==> src/rtl/superpixel_draw_sched_pkg.sv <==
// Shared constants, command payload and FSM encoding for the superpixel draw scheduler.
package superpixel_draw_sched_pkg;

  localparam int unsigned SPIXEL_X_WIDTH = 6;
  localparam int unsigned SPIXEL_Y_WIDTH = 6;
  localparam int unsigned COLOR_ID_WIDTH = 8;
  localparam int unsigned FIFO_AW        = 4;
  localparam int unsigned FIFO_DEPTH     = 2 ** FIFO_AW;
  localparam int unsigned FIFO_CNT_W     = FIFO_AW + 1;

  localparam logic [SPIXEL_X_WIDTH-1:0] SPIXEL_X_MAX = 6'd63;
  localparam logic [SPIXEL_Y_WIDTH-1:0] SPIXEL_Y_MAX = 6'd47;

  // One queued draw request
  typedef struct packed {
    logic [SPIXEL_X_WIDTH-1:0] x;
    logic [SPIXEL_Y_WIDTH-1:0] y;
    logic [COLOR_ID_WIDTH-1:0] color;
  } spixel_cmd_t;

  typedef enum logic [2:0] {
    ST_IDLE,
    ST_ISSUE,
    ST_WAIT,
    ST_CLR_ISSUE,
    ST_CLR_WAIT
  } sched_state_t;

endpackage

==> src/rtl/superpixel_draw_sched_cmd_fifo.sv <==
// Synchronous command FIFO with registered occupancy count and drop flag.
module spixel_cmd_fifo
  import superpixel_draw_sched_pkg::*;
(
  input  logic                  clk,
  input  logic                  rst,
  input  logic                  push,
  input  spixel_cmd_t           din,
  input  logic                  pop,
  output spixel_cmd_t           dout,
  output logic [FIFO_CNT_W-1:0] count,
  output logic                  full,
  output logic                  empty,
  output logic                  drop
);

  spixel_cmd_t        mem [FIFO_DEPTH];
  logic [FIFO_AW-1:0] wr_ptr;
  logic [FIFO_AW-1:0] rd_ptr;
  logic               do_push;
  logic               do_pop;

  // Full/empty come straight from the registered count, so a pop in the same
  // cycle never frees room for a push.
  assign full    = (count == FIFO_CNT_W'(FIFO_DEPTH));
  assign empty   = (count == '0);
  assign do_push = push && !full;
  assign do_pop  = pop && !empty;
  assign dout    = mem[rd_ptr];

  // Storage write; contents need no reset since count gates every read
  always_ff @(posedge clk) begin
    if (do_push) begin
      mem[wr_ptr] <= din;
    end
  end

  // Pointers, count and the one-cycle drop pulse
  always_ff @(posedge clk or posedge rst) begin
    if (rst) begin
      wr_ptr <= '0;
      rd_ptr <= '0;
      count  <= '0;
      drop   <= 1'b0;
    end else begin
      if (do_push) begin
        wr_ptr <= wr_ptr + FIFO_AW'(1);
      end
      if (do_pop) begin
        rd_ptr <= rd_ptr + FIFO_AW'(1);
      end
      case ({do_push, do_pop})
        2'b10:   count <= count + FIFO_CNT_W'(1);
        2'b01:   count <= count - FIFO_CNT_W'(1);
        default: count <= count;
      endcase
      drop <= push && full;
    end
  end

endmodule

==> src/rtl/superpixel_draw_sched.sv <==
// Issues queued superpixel draw commands and full-screen clear sweeps to the draw engine,
// one at a time, handshaking on the engine's done pulse.
module superpixel_draw_sched
  import superpixel_draw_sched_pkg::*;
(
  input  logic                      clk,
  input  logic                      rst,
  input  logic [SPIXEL_X_WIDTH-1:0] ix,
  input  logic [SPIXEL_Y_WIDTH-1:0] iy,
  input  logic [COLOR_ID_WIDTH-1:0] icolor,
  input  logic                      ipush,
  output logic                      ofull,
  output logic                      odrop,
  input  logic                      iclear,
  input  logic [COLOR_ID_WIDTH-1:0] iclear_color,
  output logic                      oclear_busy,
  output logic [SPIXEL_X_WIDTH-1:0] ox,
  output logic [SPIXEL_Y_WIDTH-1:0] oy,
  output logic [COLOR_ID_WIDTH-1:0] odata,
  output logic                      odata_vld,
  input  logic                      idone,
  output logic                      obusy
);

  sched_state_t              state;
  sched_state_t              state_nxt;
  logic [SPIXEL_X_WIDTH-1:0] x_q;
  logic [SPIXEL_X_WIDTH-1:0] x_nxt;
  logic [SPIXEL_Y_WIDTH-1:0] y_q;
  logic [SPIXEL_Y_WIDTH-1:0] y_nxt;
  logic [COLOR_ID_WIDTH-1:0] data_q;
  logic [COLOR_ID_WIDTH-1:0] data_nxt;
  logic                      clr_pend;
  logic                      clr_pend_nxt;
  logic [COLOR_ID_WIDTH-1:0] clr_color;
  logic [COLOR_ID_WIDTH-1:0] clr_color_nxt;
  logic                      pop;
  spixel_cmd_t               push_cmd;
  spixel_cmd_t               head;
  logic [FIFO_CNT_W-1:0]     fifo_count;
  logic                      fifo_empty;
  logic                      sweep_last;

  assign push_cmd = '{x: ix, y: iy, color: icolor};

  spixel_cmd_fifo u_fifo (
    .clk   (clk),
    .rst   (rst),
    .push  (ipush),
    .din   (push_cmd),
    .pop   (pop),
    .dout  (head),
    .count (fifo_count),
    .full  (ofull),
    .empty (fifo_empty),
    .drop  (odrop)
  );

  // The output registers double as the clear sweep position counters
  assign sweep_last  = (x_q == SPIXEL_X_MAX) && (y_q == SPIXEL_Y_MAX);
  assign ox          = x_q;
  assign oy          = y_q;
  assign odata       = data_q;
  assign odata_vld   = (state == ST_ISSUE) || (state == ST_CLR_ISSUE);
  assign oclear_busy = clr_pend;
  assign obusy       = (state != ST_IDLE) || (fifo_count != '0) || clr_pend;

  // Next-state, command load, sweep stepping and clear acceptance
  always_comb begin
    state_nxt     = state;
    x_nxt         = x_q;
    y_nxt         = y_q;
    data_nxt      = data_q;
    clr_pend_nxt  = clr_pend;
    clr_color_nxt = clr_color;
    pop           = 1'b0;

    if (iclear && !clr_pend) begin
      clr_pend_nxt  = 1'b1;
      clr_color_nxt = iclear_color;
    end

    unique case (state)
      ST_IDLE: begin
        if (clr_pend) begin
          x_nxt     = '0;
          y_nxt     = '0;
          data_nxt  = clr_color;
          state_nxt = ST_CLR_ISSUE;
        end else if (!fifo_empty) begin
          pop       = 1'b1;
          x_nxt     = head.x;
          y_nxt     = head.y;
          data_nxt  = head.color;
          state_nxt = ST_ISSUE;
        end
      end
      ST_ISSUE: begin
        state_nxt = ST_WAIT;
      end
      ST_WAIT: begin
        if (idone) begin
          state_nxt = ST_IDLE;
        end
      end
      ST_CLR_ISSUE: begin
        state_nxt = ST_CLR_WAIT;
      end
      ST_CLR_WAIT: begin
        if (idone) begin
          if (sweep_last) begin
            clr_pend_nxt = 1'b0;
            state_nxt    = ST_IDLE;
          end else begin
            if (x_q == SPIXEL_X_MAX) begin
              x_nxt = '0;
              y_nxt = y_q + SPIXEL_Y_WIDTH'(1);
            end else begin
              x_nxt = x_q + SPIXEL_X_WIDTH'(1);
            end
            state_nxt = ST_CLR_ISSUE;
          end
        end
      end
      default: begin
        state_nxt = ST_IDLE;
      end
    endcase
  end

  // State and datapath registers
  always_ff @(posedge clk or posedge rst) begin
    if (rst) begin
      state     <= ST_IDLE;
      x_q       <= '0;
      y_q       <= '0;
      data_q    <= '0;
      clr_pend  <= 1'b0;
      clr_color <= '0;
    end else begin
      state     <= state_nxt;
      x_q       <= x_nxt;
      y_q       <= y_nxt;
      data_q    <= data_nxt;
      clr_pend  <= clr_pend_nxt;
      clr_color <= clr_color_nxt;
    end
  end

endmodule

==> config.mk <==
export PLATFORM = ihp-sg13g2
export DESIGN_NAME = superpixel_draw_sched
export DESIGN_NICKNAME = d
export VERILOG_FILES = /design/src/rtl/superpixel_draw_sched_pkg.sv /design/src/rtl/superpixel_draw_sched_cmd_fifo.sv /design/src/rtl/superpixel_draw_sched.sv
export SDC_FILE = /design/constraint.sdc
export NUM_CORES = 1
export LEC_CHECK = 0
export ABC_AREA = 1
export BUFFER_PORTS_ARGS = -buffer_cell sg13g2_buf_4
export CAP_MARGIN = 30
export CORE_MARGIN = 22
export CORE_UTILIZATION = 29
export CTS_CLUSTER_DIAMETER = 120
export DETAILED_ROUTE_END_ITERATION = 8
export PLACE_DENSITY = 0.44
export SYNTH_ARGS = -nofsm -noshare
export SYNTH_HDL_FRONTEND = slang
export SYNTH_SLANG_ARGS = --single-unit
==> constraint.sdc <==
create_clock -name clk -period 1.7 [get_ports clk]
set_input_delay 0.17 -clock clk [delete_from_list [all_inputs] [get_ports clk]]
set_output_delay 0.17 -clock clk [all_outputs]
set_load 0.02 [all_outputs]
* Word-level counts from Yosys, hierarchy flattened *
Memory sizes are Yosys's and may differ from the RTL's.
Cells that the tools add are included.

cells by class
  add/sub/neg operators = 6
  equality and inequality tests = 15
  multiplexer cells = 30
  reduce and logical (&&, ||, !) cells = 21

operators by type and width
  operator               count
  $mux W6                10
  $pmux W6 S2            2
  $mux W8                2
  $pmux W3 S5            1
  $add A6 B1 Y6 const B  2
  $eq A6 B6 Y1 const B   2
  $mux W3                4
  $ne A2 B2 Y1 const B   5
  $pmux W5 S2            1
  $mux W1                9
  $add A4 B1 Y4 const B  2
  $eq A3 B2 Y1 const B   2
  $add A5 B1 Y5 const B  1
  $eq A5 B5 Y1 const B   1
  $logic_and A1 B1 Y1    5
  $logic_not A5 Y1       1
  $reduce_and A5 Y1      1
  $reduce_bool A5 Y1     1
  $sub A5 B1 Y5 const B  1
  $reduce_and A4 Y1      1
  $reduce_bool A2 Y1     2
  $eq A3 B1 Y1 const B   1
  $eq A3 B3 Y1 const B   1
  $logic_not A1 Y1       3
  other kinds (9)        11

storage, ports and cells
  register bits after elaboration = 46
  bits in writable memories = 320
  input port bits = 33
  output and inout port bits = 25
  logic and storage cells = 83
  memories = 1

memory list
  memory      depth  width  read ports  clocked after Yosys merged registers in  wr ports  line                                  RTL
  u_fifo.mem  16     20     1           0                                        1         superpixel_draw_sched_cmd_fifo.sv:17  spixel_cmd_t mem [FIFO_DEPTH];

* Longest topological paths before layout *
Gate-level depths: netlist (run 1).

  depth after elaboration = 7
  mapped depth = 13
  gate-level depth less buffers = 12

* By module *
From an unflattened synthesis (run 1), not the netlist that was laid out.

second synthesis, totals
  cells, all modules = 1941
  area total of the unflattened synthesis = 31397.0 µm²

by module, submodules not included
  module                 instances  cells each  area an instance (µm²)  seq. area each (µm²)
  spixel_cmd_fifo        1          1729        28232.8                 16362.3
  superpixel_draw_sched  1          212         3164.2                  1567.6

* Worst setup path before layout (run 1) *
No wires, ideal clock.

  path kind = reg-to-reg
  from = reg x_q[0], in the netlist ox[0]
  to = reg y_q[5], in the netlist oy[5]
  library setup time = 121 ps
  arrival time = 1144 ps
  required time = 1579 ps
  setup slack = 435 ps
  stages on the path, launching flop included = 11
  buffers on the path = 1
  period minus slack after synthesis = 1265 ps
  cells stage by stage = dfrbpq_1 > buf_8 > nand3_1 > nor2_2 > nand2_2 > o21ai_1 > nand3_1 > nor2_2 > inv_4 > nor2_2 > a21oi_2

on the way
  longest elaborated chain between the ends = 4
  elaborated cells on any way between the ends = 5
  classes of those cells = eq/ne (3); reduce/logical (2)

RTL lines
  item                                  line                                                       RTL
  start, declared                       superpixel_draw_sched.sv:27                                logic [SPIXEL_X_WIDTH-1:0] x_q;
  start signal, assigned                superpixel_draw_sched.sv:142                               x_q <= x_nxt;
  $eq A6 B6 Y1 *                        superpixel_draw_sched.sv:60, superpixel_draw_sched.sv:115
  $logic_and A1 B1 Y1                   superpixel_draw_sched.sv:60                                assign sweep_last = (x_q == SPIXEL_X_MAX) && (y_q == SPIXEL_Y_MAX);
  $ne A2 B2 Y1 (no source line)         n/a
  $reduce_and A5 Y1 (no source line) *  n/a
  end signal, assigned                  superpixel_draw_sched.sv:143                               y_q <= y_nxt;
  end, declared                         superpixel_draw_sched.sv:29                                logic [SPIXEL_Y_WIDTH-1:0] y_q;

Every way passes the cells marked *; elsewhere a longest branch is shown, timed or not.
A chain may end at the register's enable or synchronous reset.

* Worst setup path in the final report (run 1) *
  from = reg u_fifo.count[0]
  to = mem u_fifo.mem[8][4] (netlist bit)

on the way
  longest elaborated chain between the ends = 5

RTL lines
  item                           line                                  RTL
  start, declared                superpixel_draw_sched_cmd_fifo.sv:11  output logic [FIFO_CNT_W-1:0] count,
  start signal, assigned         superpixel_draw_sched_cmd_fifo.sv:53  2'b10: count <= count + FIFO_CNT_W'(1);
  start signal, assigned         superpixel_draw_sched_cmd_fifo.sv:54  2'b01: count <= count - FIFO_CNT_W'(1);
  start signal, assigned         superpixel_draw_sched_cmd_fifo.sv:55  default: count <= count;
  $eq A5 B5 Y1                   superpixel_draw_sched_cmd_fifo.sv:25  assign full = (count == FIFO_CNT_W'(FIFO_DEPTH));
  $logic_not A1 Y1               superpixel_draw_sched_cmd_fifo.sv:27  assign do_push = push && !full;
  $logic_and A1 B1 Y1            superpixel_draw_sched_cmd_fifo.sv:27
  $mux W1                        superpixel_draw_sched_cmd_fifo.sv:33  if (do_push) begin
  $mux W1 (not written as such)  superpixel_draw_sched_cmd_fifo.sv:34  mem[wr_ptr] <= din;
  end, declared                  superpixel_draw_sched_cmd_fifo.sv:17

No other way between the ends.

==> impl_metrics.xml, run 1 <==
<?xml version="1.0" encoding="UTF-8"?>
<metrics>
  <group name="sta">
    <metric name="slew_headroom" unit="%">86.4</metric>
    <metric name="setup_total_negative_slack" unit="ps">0</metric>
    <metric name="final.setup.worst_slack" unit="ps">150</metric>
    <metric name="final_min_period_over_clock_period" unit="%">91.2</metric>
    <metric name="maxSlewViolCount" unit="">0</metric>
    <metric name="finalWorstPathRequiredPeriod" unit="ps">1550</metric>
    <metric name="top_achievable_clock_speed" unit="MHz">645</metric>
    <metric name="fanout_violations" unit="">0</metric>
    <metric name="setup-violations-final" unit="">0</metric>
    <metric name="clock_skew" unit="ps">6.66</metric>
    <metric name="worst-slew-pin-transition" unit="ps">341</metric>
    <metric name="hold_violations" unit="">0</metric>
    <metric name="rsz0062_at_grt" unit="">no</metric>
  </group>
  <group name="worst_setup_path">
    <metric name="r2r-end" unit="">u_fifo.mem[8][4]</metric>
    <metric name="critical_path_arrival" unit="ps">1700</metric>
    <metric name="worstPathRequired" unit="ps">1850</metric>
    <metric name="largest_driver_fanout_on_the_critical_path" unit="">8</metric>
    <metric name="criticalPathCategory" unit="">flip-flop to flip-flop</metric>
    <metric name="r2r_slack" unit="ps">150</metric>
    <metric name="reg2regPathDepth" unit="">8</metric>
    <metric name="path_cells" unit="">nor2_1 &gt; nand3_1 &gt; nand2_2 &gt; nor3_2 &gt; nand2_2 &gt; buf_1 &gt; buf_1 &gt; o21ai_1</metric>
    <metric name="worst_path_largest_cell_delay" unit="ps">240</metric>
    <metric name="regToRegStartpoint" unit="">u_fifo.count[0]</metric>
    <metric name="timing.critical_path.to_type" unit="">flip-flop</metric>
    <metric name="timing.critical_path.from_type" unit="">flip-flop</metric>
    <metric name="critical-path-slowest-cell" unit="">sg13g2_dfrbpq_1</metric>
  </group>
  <group name="final_layout">
    <metric name="drive_gt1_share" unit="%">10.0</metric>
    <metric name="nNetsFinal" unit="">2544</metric>
    <metric name="num_antenna_cells" unit="">0</metric>
    <metric name="finish.utilization" unit="%">35.9</metric>
    <metric name="multiInputGateArea" unit="sq um">11700</metric>
    <metric name="final_common_cell" unit="">sg13g2_nand2_1</metric>
    <metric name="final_cell_count_no_fill" unit="">2512</metric>
    <metric name="layout.filler_cells" unit="">6893</metric>
    <metric name="areaGrowthSynthToFinish" unit="%">22.3</metric>
    <metric name="final_cell_mix" unit="">413 x sg13g2_nand2_1, 366 x sg13g2_dfrbpq_1, 353 x sg13g2_o21ai_1, 320 x sg13g2_tiehi, 193 x sg13g2_nand3_1</metric>
    <metric name="register_area" unit="sq um">17900</metric>
  </group>
  <group name="synth">
    <metric name="yosysWarnings" unit="">1</metric>
    <metric name="yosys.cell_types.count" unit="">31</metric>
    <metric name="synth_largest_area_cell" unit="">sg13g2_dfrbpq_1</metric>
    <metric name="synth_top_area_share" unit="%">57.1</metric>
    <metric name="fraction_of_the_yosys_area_taken_by_sequential_cells" unit="%">57.1</metric>
    <metric name="synthesis.area_per_instance" unit="sq um">16.1</metric>
    <metric name="synth.top_cells.by_area" unit="">sg13g2_dfrbpq_1 57%, sg13g2_o21ai_1 10%, sg13g2_nand2_1 9.6%, sg13g2_nand3_1 5.6%, sg13g2_nand2b_1 3.9%</metric>
    <metric name="number_of_storage_elements_in_the_synthesis_netlist" unit="">366</metric>
    <metric name="syn-cell-area" unit="sq um">31400</metric>
    <metric name="postSynthCellCount" unit="">1951</metric>
    <metric name="yosys_most_used_dff" unit="">sg13g2_dfrbpq_1</metric>
  </group>
  <group name="detailed_routing">
    <metric name="routed_wl" unit="um">73900</metric>
    <metric name="vias_per_cell" unit="">5.74</metric>
    <metric name="drt_first_iter_violations" unit="">469</metric>
    <metric name="drt-pass1-iter-count" unit="">6</metric>
    <metric name="drc_errors" unit="">0</metric>
    <metric name="drt-wirelength-per-cell" unit="um">29.4</metric>
    <metric name="antenna_violating_nets_post_route" unit="">0</metric>
    <metric name="vias" unit="">14415</metric>
  </group>
  <group name="die">
    <metric name="initial_core_util" unit="%">29.4</metric>
    <metric name="placement_rows" unit="">86</metric>
    <metric name="chipHeight" unit="um">373</metric>
    <metric name="floorplan.die.width" unit="um">373</metric>
    <metric name="core_region_area" unit="sq um">107000</metric>
    <metric name="well_tap_count" unit="">0</metric>
    <metric name="pin_count" unit="">58</metric>
    <metric name="die_area" unit="sq um">139000</metric>
  </group>
  <group name="placed_design">
    <metric name="placedCellCount" unit="">2440</metric>
    <metric name="gp_routability_congestion" unit="">0.467</metric>
    <metric name="pre_cts_slack" unit="ps">110</metric>
    <metric name="dp.final_hpwl" unit="um">56300</metric>
    <metric name="port_buffers" unit="">57</metric>
  </group>
  <group name="cts">
    <metric name="cts_inserted_buffers" unit="">55</metric>
    <metric name="cts-root-to-sink-buffers" unit="">3</metric>
    <metric name="clockRootBuffer" unit="">sg13g2_buf_16</metric>
    <metric name="clkSlewWorstSetupHoldPaths" unit="ps">20</metric>
    <metric name="htree_levels" unit="">3</metric>
    <metric name="clock_latency_late_sink" unit="ps">290</metric>
    <metric name="cts_sinks" unit="">366</metric>
    <metric name="cts_tree" unit="">done</metric>
  </group>
  <group name="min_path">
    <metric name="hold_class" unit="">input pin to flip-flop</metric>
    <metric name="hold_end" unit="">clr_color[6]</metric>
    <metric name="worst_hold_startpoint" unit="">iclear_color[6]</metric>
    <metric name="hold-path-cell-count" unit="">3</metric>
  </group>
  <group name="global_route">
    <metric name="pin_count_of_the_biggest_net_entering_global_routing" unit="">9</metric>
    <metric name="grt_pass1_wl" unit="um">109000</metric>
    <metric name="grt_use_total" unit="%">6.88</metric>
    <metric name="first_global_vias" unit="">14928</metric>
    <metric name="antenna_found_initial" unit="">0</metric>
    <metric name="final_global_route_overflow_total" unit="">0</metric>
  </group>
  <group name="power">
    <metric name="overall_power_consumption" unit="mW">30.7</metric>
    <metric name="power.density_cell_area" unit="nW/um^2">800</metric>
    <metric name="vdd.ir_drop.worst" unit="V">0.0102</metric>
    <metric name="leakage_power_summed_over_all_cells" unit="nW">4470</metric>
  </group>
  <group name="run">
    <metric name="drv_cap" unit="">0</metric>
  </group>
  <group name="outcome">
    <metric name="run_status" unit="">finished, final reports clean</metric>
  </group>
</metrics>
[cells by family (layout without fill, tap and decap cells)]
family | after synthesis | after routing | share of synthesized area, %
AOI/OAI and AO/OA | 487 | 487 | 14.4
xor gates and xnor gates | 8 | 8 | 0.370
buffers and inverters | 233 | 475 | 5.56
DFF | 366 | 366 | 57.1
muxes | 4 | 4 | 0.231
other | 1 | 320 | 0.0231
and+or+nand+nor | 852 | 852 | 22.3
[repair_timing]
action / 4_1_cts / 5_1_grt
setup endpoints to repair: 0 / 19
setup buffers: 0 / 8
hold buffers: 5 / 1
resized for setup: 0 / 3
endpoints found under the hold margin: 4 / 1
[cells in the mapped netlist, types with 8 or more instances]
cell             number
sg13g2_nand2_1      413
sg13g2_dfrbpq_1     366
sg13g2_o21ai_1      353
sg13g2_nand3_1      193
sg13g2_nand2b_1     136
sg13g2_a21oi_1       97
sg13g2_buf_2         77
sg13g2_inv_1         75
sg13g2_buf_1         73
sg13g2_nor2_1        49
sg13g2_a22oi_1       29
sg13g2_nand2_2       19
sg13g2_nor3_1        11
sg13g2_nor2b_1        9
sg13g2_xnor2_1        8
[critical path, delay by kind of cell (launching register included)]
family / cells / cell delay (ps)
AND/OR/NAND/NOR: 5 / 670
buffers and inverters: 2 / 380
flip-flops: 1 / 240
AO/OA/AOI/OAI: 1 / 110
[per-stage QoR]
stage	hold WS (ps)	area (sq um)
2_1_floorplan	244	33700
3_3_place_gp	276	35600
3_5_place_dp	279	35600
4_1_cts	3.93	38300
5_1_grt	3.70	38400
6_report	77.8	38400
[metal layers]
layer,wire length (um),track usage [%],up-vias,share of wire [%]
Metal5,0,0,-,0
Metal4,1070,0.0429,0,1.4
Metal2,36500,15.3,6654,49
Metal1,-,-,7605,-
Metal3,36300,12.4,156,49
[worst max-delay path by stage]
stage | from | endpoint | cells past startpoint
5_1_grt | u_fifo.count[0] | u_fifo.mem[1][13] | 7
2_1_floorplan | ox[0] | oy[5] | 10
3_3_place_gp | u_fifo.count[0] | u_fifo.mem[2][14] | 7
3_5_place_dp | u_fifo.rd_ptr[1] | odata[7] | 9
6_report | u_fifo.count[0] | u_fifo.mem[8][4] | 8
4_1_cts | u_fifo.count[0] | u_fifo.mem[2][16] | 7
[flip-flops by register name, summed over array words and instances, names as in the netlist]
register	count
u_fifo.rd_ptr	4
clr_color	8
oy	6
ox	6
u_fifo.mem	320
u_fifo.wr_ptr	4
state	3
u_fifo.drop	1
odata	8
u_fifo.count	5
oclear_busy	1
[power breakdown]
part | switching, mW | internal, mW
clock network | 2.64 | 4.88
registers | 1.31 | 16.7
logic | 2.82 | 2.33
total | 6.77 | 23.9
[area by class of cell]
| type | instances | share of cell area [%] |
|---|---|---|
| clock buffers | 57 | 6.74 |
| flip-flops and latches | 366 | 46.7 |
| inverters | 79 | 1.15 |
| multi-input cells | 1351 | 30.5 |
| clock inverters | 1 | 0.0189 |
| tie cells | 320 | 6.05 |
| repair buffers | 338 | 8.87 |
(Power assumes the default switching activity.)
==> run 2: changes to the inputs <==
--- a/config.mk
+++ b/config.mk
@@ -6,12 +6,12 @@
 export NUM_CORES = 1
 export LEC_CHECK = 0
 export ABC_AREA = 1
-export BUFFER_PORTS_ARGS = -buffer_cell sg13g2_buf_4
 export CAP_MARGIN = 30
 export CORE_MARGIN = 22
 export CORE_UTILIZATION = 29
 export CTS_CLUSTER_DIAMETER = 120
 export DETAILED_ROUTE_END_ITERATION = 8
+export DONT_BUFFER_PORTS = 1
 export PLACE_DENSITY = 0.44
 export SYNTH_ARGS = -nofsm -noshare
 export SYNTH_HDL_FRONTEND = slang
==> impl_metrics.xml, run 2 (synthesized netlist as in run 1, its figures left out) <==
<?xml version="1.0" encoding="UTF-8"?>
<metrics>
  <group name="outcome">
    <metric name="run_status" unit="">finished, final reports clean</metric>
  </group>
  <group name="detailed_routing">
    <metric name="antenna_violating_nets_post_route" unit="">0</metric>
    <metric name="drc_errors" unit="">0</metric>
    <metric name="drt_first_iter_violations" unit="">550</metric>
    <metric name="drt-pass1-iter-count" unit="">6</metric>
    <metric name="drt-wirelength-per-cell" unit="um">31.1</metric>
    <metric name="vias" unit="">14299</metric>
    <metric name="vias_per_cell" unit="">5.80</metric>
    <metric name="routed_wl" unit="um">76800</metric>
  </group>
  <group name="sta">
    <metric name="hold_violations" unit="">0</metric>
    <metric name="rsz0062_at_grt" unit="">no</metric>
    <metric name="hold_ws" unit="ps">49.5</metric>
    <metric name="clock_skew" unit="ps">6.73</metric>
    <metric name="final_min_period_over_clock_period" unit="%">89.7</metric>
    <metric name="finalWorstPathRequiredPeriod" unit="ps">1530</metric>
    <metric name="top_achievable_clock_speed" unit="MHz">656</metric>
    <metric name="setup-violations-final" unit="">0</metric>
    <metric name="maxSlewViolCount" unit="">0</metric>
    <metric name="slew_headroom" unit="%">86.2</metric>
    <metric name="fanout_violations" unit="">0</metric>
    <metric name="worst-slew-pin-transition" unit="ps">347</metric>
    <metric name="setup_total_negative_slack" unit="ps">0</metric>
  </group>
  <group name="final_layout">
    <metric name="final_common_cell" unit="">sg13g2_nand2_1</metric>
    <metric name="drive_gt1_share" unit="%">7.47</metric>
    <metric name="register_area" unit="sq um">17900</metric>
    <metric name="multiInputGateArea" unit="sq um">11700</metric>
    <metric name="num_antenna_cells" unit="">0</metric>
    <metric name="final_cell_mix" unit="">412 x sg13g2_nand2_1, 365 x sg13g2_dfrbpq_1, 353 x sg13g2_o21ai_1, 320 x sg13g2_tiehi, 193 x sg13g2_nand3_1</metric>
    <metric name="layout.filler_cells" unit="">6927</metric>
    <metric name="areaGrowthSynthToFinish" unit="%">20.1</metric>
    <metric name="largest_reg_flops" unit="">320</metric>
    <metric name="max_flop_register" unit="">u_fifo.mem</metric>
    <metric name="nNetsFinal" unit="">2496</metric>
  </group>
  <group name="worst_setup_path">
    <metric name="path_cells" unit="">inv_2 &gt; buf_1 &gt; buf_1 &gt; buf_1 &gt; nand3_1 &gt; nand3_1 &gt; nand3_1 &gt; a21oi_1 &gt; nor3_1 &gt; nor2_1</metric>
    <metric name="worst_path_largest_cell_delay" unit="ps">260</metric>
    <metric name="critical-path-slowest-cell" unit="">sg13g2_buf_1</metric>
    <metric name="critical_path_arrival" unit="ps">1690</metric>
    <metric name="r2r-end" unit="">ox[1]</metric>
    <metric name="critical_path.startpoint" unit="">u_fifo.rd_ptr[1]</metric>
    <metric name="regToRegStartpoint" unit="">u_fifo.rd_ptr[1]</metric>
    <metric name="reg2regPathDepth" unit="">10</metric>
    <metric name="timing.critical_path.to_type" unit="">flip-flop</metric>
    <metric name="timing.critical_path.from_type" unit="">flip-flop</metric>
    <metric name="r2r_slack" unit="ps">170</metric>
    <metric name="criticalPathCategory" unit="">flip-flop to flip-flop</metric>
    <metric name="largest_driver_fanout_on_the_critical_path" unit="">8</metric>
    <metric name="worstPathRequired" unit="ps">1870</metric>
  </group>
  <group name="cts">
    <metric name="clockRootBuffer" unit="">sg13g2_buf_16</metric>
    <metric name="cts_tree" unit="">done</metric>
    <metric name="cts_sinks" unit="">366</metric>
    <metric name="cts_inserted_buffers" unit="">55</metric>
    <metric name="cts-root-to-sink-buffers" unit="">3</metric>
    <metric name="clkSlewWorstSetupHoldPaths" unit="ps">30</metric>
    <metric name="clock_latency_late_sink" unit="ps">290</metric>
    <metric name="htree_levels" unit="">3</metric>
  </group>
  <group name="die">
    <metric name="floorplan.die.width" unit="um">373</metric>
    <metric name="core_region_area" unit="sq um">107000</metric>
    <metric name="chipHeight" unit="um">373</metric>
    <metric name="placement_rows" unit="">86</metric>
    <metric name="initial_core_util" unit="%">29.4</metric>
    <metric name="well_tap_count" unit="">0</metric>
    <metric name="die_area" unit="sq um">139000</metric>
    <metric name="pin_count" unit="">58</metric>
  </group>
  <group name="power">
    <metric name="vdd.ir_drop.worst" unit="V">0.0126</metric>
    <metric name="leakage_power_summed_over_all_cells" unit="nW">4510</metric>
    <metric name="power.share.sequential" unit="%">59.4</metric>
    <metric name="overall_power_consumption" unit="mW">30.6</metric>
    <metric name="power_frac_clock" unit="%">24.6</metric>
    <metric name="power.density_cell_area" unit="nW/um^2">811</metric>
    <metric name="share_comb_of_total_power" unit="%">16.0</metric>
    <metric name="p_int" unit="mW">23.7</metric>
    <metric name="p_switching" unit="mW">6.81</metric>
    <metric name="netSwitchingFraction" unit="%">22.3</metric>
  </group>
  <group name="global_route">
    <metric name="pin_count_of_the_biggest_net_entering_global_routing" unit="">9</metric>
    <metric name="first_global_vias" unit="">14879</metric>
    <metric name="grt_pass1_wl" unit="um">113000</metric>
    <metric name="grt_use_total" unit="%">7.21</metric>
    <metric name="final_global_route_overflow_total" unit="">0</metric>
    <metric name="antenna_found_initial" unit="">0</metric>
  </group>
  <group name="min_path">
    <metric name="hold_class" unit="">input pin to flip-flop</metric>
    <metric name="worst_hold_startpoint" unit="">iy[5]</metric>
    <metric name="hold_end" unit="">u_fifo.mem[12][13]</metric>
    <metric name="hold-path-cell-count" unit="">2</metric>
  </group>
  <group name="placed_design">
    <metric name="dp.final_hpwl" unit="um">58100</metric>
    <metric name="gp_routability_congestion" unit="">0.476</metric>
    <metric name="port_buffers" unit="">0</metric>
  </group>
  <group name="run">
    <metric name="drv_cap" unit="">0</metric>
  </group>
</metrics>
## run 2: cell count changes in the layout (fill, tap and decap cells not counted)
cell,delta
sg13g2_nand2_1,-1
sg13g2_dfrbpq_2,+1
sg13g2_buf_1,+10
sg13g2_dlygate4sd3_1,+12
sg13g2_dfrbpq_1,-1
sg13g2_nand2_2,+1
sg13g2_buf_8,-3
sg13g2_buf_4,-57
sg13g2_buf_2,-10
## run 2: per-layer routing
| metal | wire [um] | share of wire (%) | track usage, % | up-vias |
|---|---|---|---|---|
| Metal2 | 38200 | 50 | 16.4 | 6654 |
| Metal4 | 1180 | 1.5 | 0.125 | 0 |
| Metal1 | - | - | - | 7502 |
| Metal5 | 0 | 0 | 0 | - |
| Metal3 | 37400 | 49 | 12.7 | 143 |
## run 2: critical path: cells and delay by family, from the launching register on
family,cells,cell delay [ps]
buffers and inverters,4,720
and+or+nand+nor,5,370
DFF,1,190
AOI/OAI and AO/OA,1,130
## run 2: final cells by class
type | instances | share of cell area, %
tie cells | 320 | 6.17
inverters | 79 | 1.17
clock buffers | 57 | 6.86
clock inverters | 1 | 0.0193
repair buffers | 290 | 7.12
multi-input cells | 1351 | 31.1
flip-flops and latches | 366 | 47.6
## run 2: repair_timing
item                                    CTS  global route
setup buffers                             0             8
resized for setup                         0             5
endpoints found under the hold margin    18             0
hold buffers                             18             0
endpoints found under the setup margin    0            20
## run 2: how the worst max path moves through the flow
stage,end,slack (ps),depth (start not counted)
after floorplan,oy[5],430,10
after global placement,u_fifo.mem[7][15],110,8
after detailed placement,u_fifo.mem[13][7],110,7
after CTS,u_fifo.mem[13][7],60,7
after global routing,ox[3],20,10
final,ox[1],170,10
## run 2: power by group through the flow
stage	sequential, mW	combinational [mW]	clock [mW]
after global routing	18.5	5.59	7.95
after detailed placement	18.3	4.81	0
after floorplan	17.7	3.73	0
after CTS	18.2	4.87	7.63
after global placement	18.3	4.72	0
final	18.1	4.88	7.53
## run 2: stage by stage
step                setup WS [ps]  area [sq um]  util [%]  cells
floorplan                     435         33700         -   2270
global placement              108         34700      32.4   2380
detailed placement            108         34700      32.4   2380
CTS                          61.6         37600      35.1   2456
global route                 15.2         37700      35.2   2464
finish                        175         37700      35.2   2464
==> run 3: changes to the inputs <==
--- a/config.mk
+++ b/config.mk
@@ -12,7 +12,7 @@
 export CTS_CLUSTER_DIAMETER = 120
 export DETAILED_ROUTE_END_ITERATION = 8
 export DONT_BUFFER_PORTS = 1
-export PLACE_DENSITY = 0.44
+export PLACE_DENSITY = 0.45
 export SYNTH_ARGS = -nofsm -noshare
 export SYNTH_HDL_FRONTEND = slang
 export SYNTH_SLANG_ARGS = --single-unit
==> impl_metrics.xml, run 3 (synthesized netlist as in run 1, its figures left out) <==
<?xml version="1.0" encoding="UTF-8"?>
<metrics>
  <group name="die">
    <metric name="placement_rows" unit="">86</metric>
    <metric name="chipHeight" unit="um">373</metric>
    <metric name="initial_core_util" unit="%">29.4</metric>
    <metric name="well_tap_count" unit="">0</metric>
    <metric name="die_area" unit="sq um">139000</metric>
    <metric name="pin_count" unit="">58</metric>
    <metric name="core_region_area" unit="sq um">107000</metric>
    <metric name="floorplan.die.width" unit="um">373</metric>
  </group>
  <group name="sta">
    <metric name="finalWorstPathRequiredPeriod" unit="ps">1540</metric>
    <metric name="fanout_violations" unit="">0</metric>
    <metric name="worst-slew-pin-transition" unit="ps">323</metric>
    <metric name="final.setup.worst_slack" unit="ps">160</metric>
    <metric name="rsz0062_at_grt" unit="">no</metric>
    <metric name="clock_skew" unit="ps">10.1</metric>
    <metric name="setup-violations-final" unit="">0</metric>
    <metric name="maxSlewViolCount" unit="">0</metric>
    <metric name="setup_total_negative_slack" unit="ps">0</metric>
    <metric name="top_achievable_clock_speed" unit="MHz">649</metric>
    <metric name="final_min_period_over_clock_period" unit="%">90.6</metric>
    <metric name="slew_headroom" unit="%">87.1</metric>
    <metric name="hold_violations" unit="">0</metric>
  </group>
  <group name="detailed_routing">
    <metric name="antenna_violating_nets_post_route" unit="">0</metric>
    <metric name="drt_first_iter_violations" unit="">497</metric>
    <metric name="routed_wl" unit="um">73100</metric>
    <metric name="drt-pass1-iter-count" unit="">4</metric>
    <metric name="drt-wirelength-per-cell" unit="um">29.5</metric>
    <metric name="drc_errors" unit="">0</metric>
    <metric name="vias_per_cell" unit="">5.75</metric>
    <metric name="vias" unit="">14252</metric>
  </group>
  <group name="worst_setup_path">
    <metric name="timing.critical_path.from_type" unit="">flip-flop</metric>
    <metric name="criticalPathCategory" unit="">flip-flop to flip-flop</metric>
    <metric name="critical_path_arrival" unit="ps">1710</metric>
    <metric name="largest_driver_fanout_on_the_critical_path" unit="">8</metric>
    <metric name="worstPathRequired" unit="ps">1870</metric>
    <metric name="timing.critical_path.to_type" unit="">flip-flop</metric>
  </group>
  <group name="final_layout">
    <metric name="drive_gt1_share" unit="%">7.47</metric>
    <metric name="final_cell_mix" unit="">413 x sg13g2_nand2_1, 366 x sg13g2_dfrbpq_1, 353 x sg13g2_o21ai_1, 320 x sg13g2_tiehi, 199 x sg13g2_buf_1</metric>
    <metric name="largest_reg_flops" unit="">320</metric>
    <metric name="layout.filler_cells" unit="">6967</metric>
    <metric name="nNetsFinal" unit="">2510</metric>
    <metric name="num_antenna_cells" unit="">0</metric>
    <metric name="areaGrowthSynthToFinish" unit="%">20.3</metric>
    <metric name="max_flop_register" unit="">u_fifo.mem</metric>
    <metric name="final_common_cell" unit="">sg13g2_nand2_1</metric>
  </group>
  <group name="global_route">
    <metric name="final_global_route_overflow_total" unit="">0</metric>
    <metric name="grt_use_total" unit="%">6.90</metric>
    <metric name="grt_pass1_wl" unit="um">109000</metric>
    <metric name="pin_count_of_the_biggest_net_entering_global_routing" unit="">9</metric>
    <metric name="first_global_vias" unit="">15039</metric>
    <metric name="antenna_found_initial" unit="">0</metric>
  </group>
  <group name="cts">
    <metric name="cts_sinks" unit="">366</metric>
    <metric name="clockRootBuffer" unit="">sg13g2_buf_16</metric>
    <metric name="htree_levels" unit="">3</metric>
    <metric name="cts_tree" unit="">done</metric>
    <metric name="cts-root-to-sink-buffers" unit="">3</metric>
    <metric name="cts_inserted_buffers" unit="">55</metric>
    <metric name="clkSlewWorstSetupHoldPaths" unit="ps">30</metric>
    <metric name="clock_latency_late_sink" unit="ps">290</metric>
  </group>
  <group name="min_path">
    <metric name="hold_class" unit="">input pin to flip-flop</metric>
  </group>
  <group name="placed_design">
    <metric name="pre_cts_slack" unit="ps">140</metric>
    <metric name="dp.final_hpwl" unit="um">56100</metric>
    <metric name="gp_routability_congestion" unit="">0.465</metric>
    <metric name="port_buffers" unit="">0</metric>
  </group>
  <group name="outcome">
    <metric name="run_status" unit="">finished, final reports clean</metric>
  </group>
  <group name="power">
    <metric name="power.density_cell_area" unit="nW/um^2">809</metric>
    <metric name="leakage_power_summed_over_all_cells" unit="nW">4490</metric>
    <metric name="overall_power_consumption" unit="mW">30.5</metric>
    <metric name="vdd.ir_drop.worst" unit="V">0.0230</metric>
  </group>
  <group name="run">
    <metric name="drv_cap" unit="">0</metric>
  </group>
</metrics>
==> run 3: cell count changes in the layout (fill, tap and decap cells not counted) <==
cell	previous run	this run
sg13g2_buf_1	187	199
sg13g2_buf_2	52	57
sg13g2_dlygate4sd3_1	18	16
sg13g2_dfrbpq_1	365	366
sg13g2_buf_4	24	22
sg13g2_dfrbpq_2	1	0
sg13g2_nand2_1	412	413
sg13g2_nor2_1	48	49
sg13g2_nor2_2	7	6
sg13g2_buf_8	9	10
sg13g2_nand2_2	20	19
==> run 3: layout make-up <==
type / count / area [sq um] / area share [%]
clock buffer: 57 / 2590 / 6.85
clock inverter: 1 / 7.26 / 0.0192
inverter: 79 / 441 / 1.17
multi-input combinational: 1351 / 11700 / 31.0
sequential: 366 / 17900 / 47.5
tie: 320 / 2320 / 6.15
timing repair buffer: 304 / 2780 / 7.36
==> run 3: final timing paths <==
check	from	endpoint	slack, ps	cells after the start
min reg2reg	u_fifo.mem[5][7]	u_fifo.mem[5][7]	280	2
max reg2reg	u_fifo.rd_ptr[0]	odata[5]	160	9
max	u_fifo.rd_ptr[0]	odata[5]	160	9
min in group asynchronous	rst	clr_color[3]	100	1
min	ix[0]	u_fifo.mem[10][14]	70	2
max in group asynchronous	rst	u_fifo.rd_ptr[0]	1060	3
==> run 3: routing by layer <==
metal   part of all wire [%]  track usage (%)  vias up  routed length, um
Metal1                     -                -     7533                  -
Metal2                    50             15.6     6584              36700
Metal3                    49             12.2      135              35600
Metal4                   1.2                0        0                851
Metal5                     0                0        -                  0
==> run 3: timing repair <==
item	CTS	global route
hold endpoints to repair	18	1
hold buffers	15	1
gates resized for setup	0	1
setup buffers	0	5
endpoints found under the setup margin	0	12
==> run 3: worst max-delay path, stage by stage, from the launching register on <==
cell and delay [ps]:
sg13g2_dfrbpq_1 240, sg13g2_buf_1 190, sg13g2_buf_1 240, sg13g2_buf_1 220
sg13g2_a21oi_1 100, sg13g2_o21ai_1 60, sg13g2_nand3_1 80, sg13g2_nand3_1 50
sg13g2_and3_1 170, sg13g2_o21ai_1 60
==> run 3: where the power goes <==
part,total (mW),internal [mW],switching [mW]
logic,4.93,2.16,2.77
clock network,7.53,4.88,2.65
registers,18.1,16.7,1.35
total,30.5,23.8,6.77
==> run 3: metrics by stage <==
stage	instance area, sq um	utilization (%)	hold WS [ps]	cells
6_report	37800	35.3	69.6	2478
5_1_grt	37800	35.3	27.2	2478
4_1_cts	37700	35.3	2.88	2472
3_5_place_dp	34900	32.6	253	2399
3_3_place_gp	34900	32.6	249	2399
2_1_floorplan	33700	-	244	2270
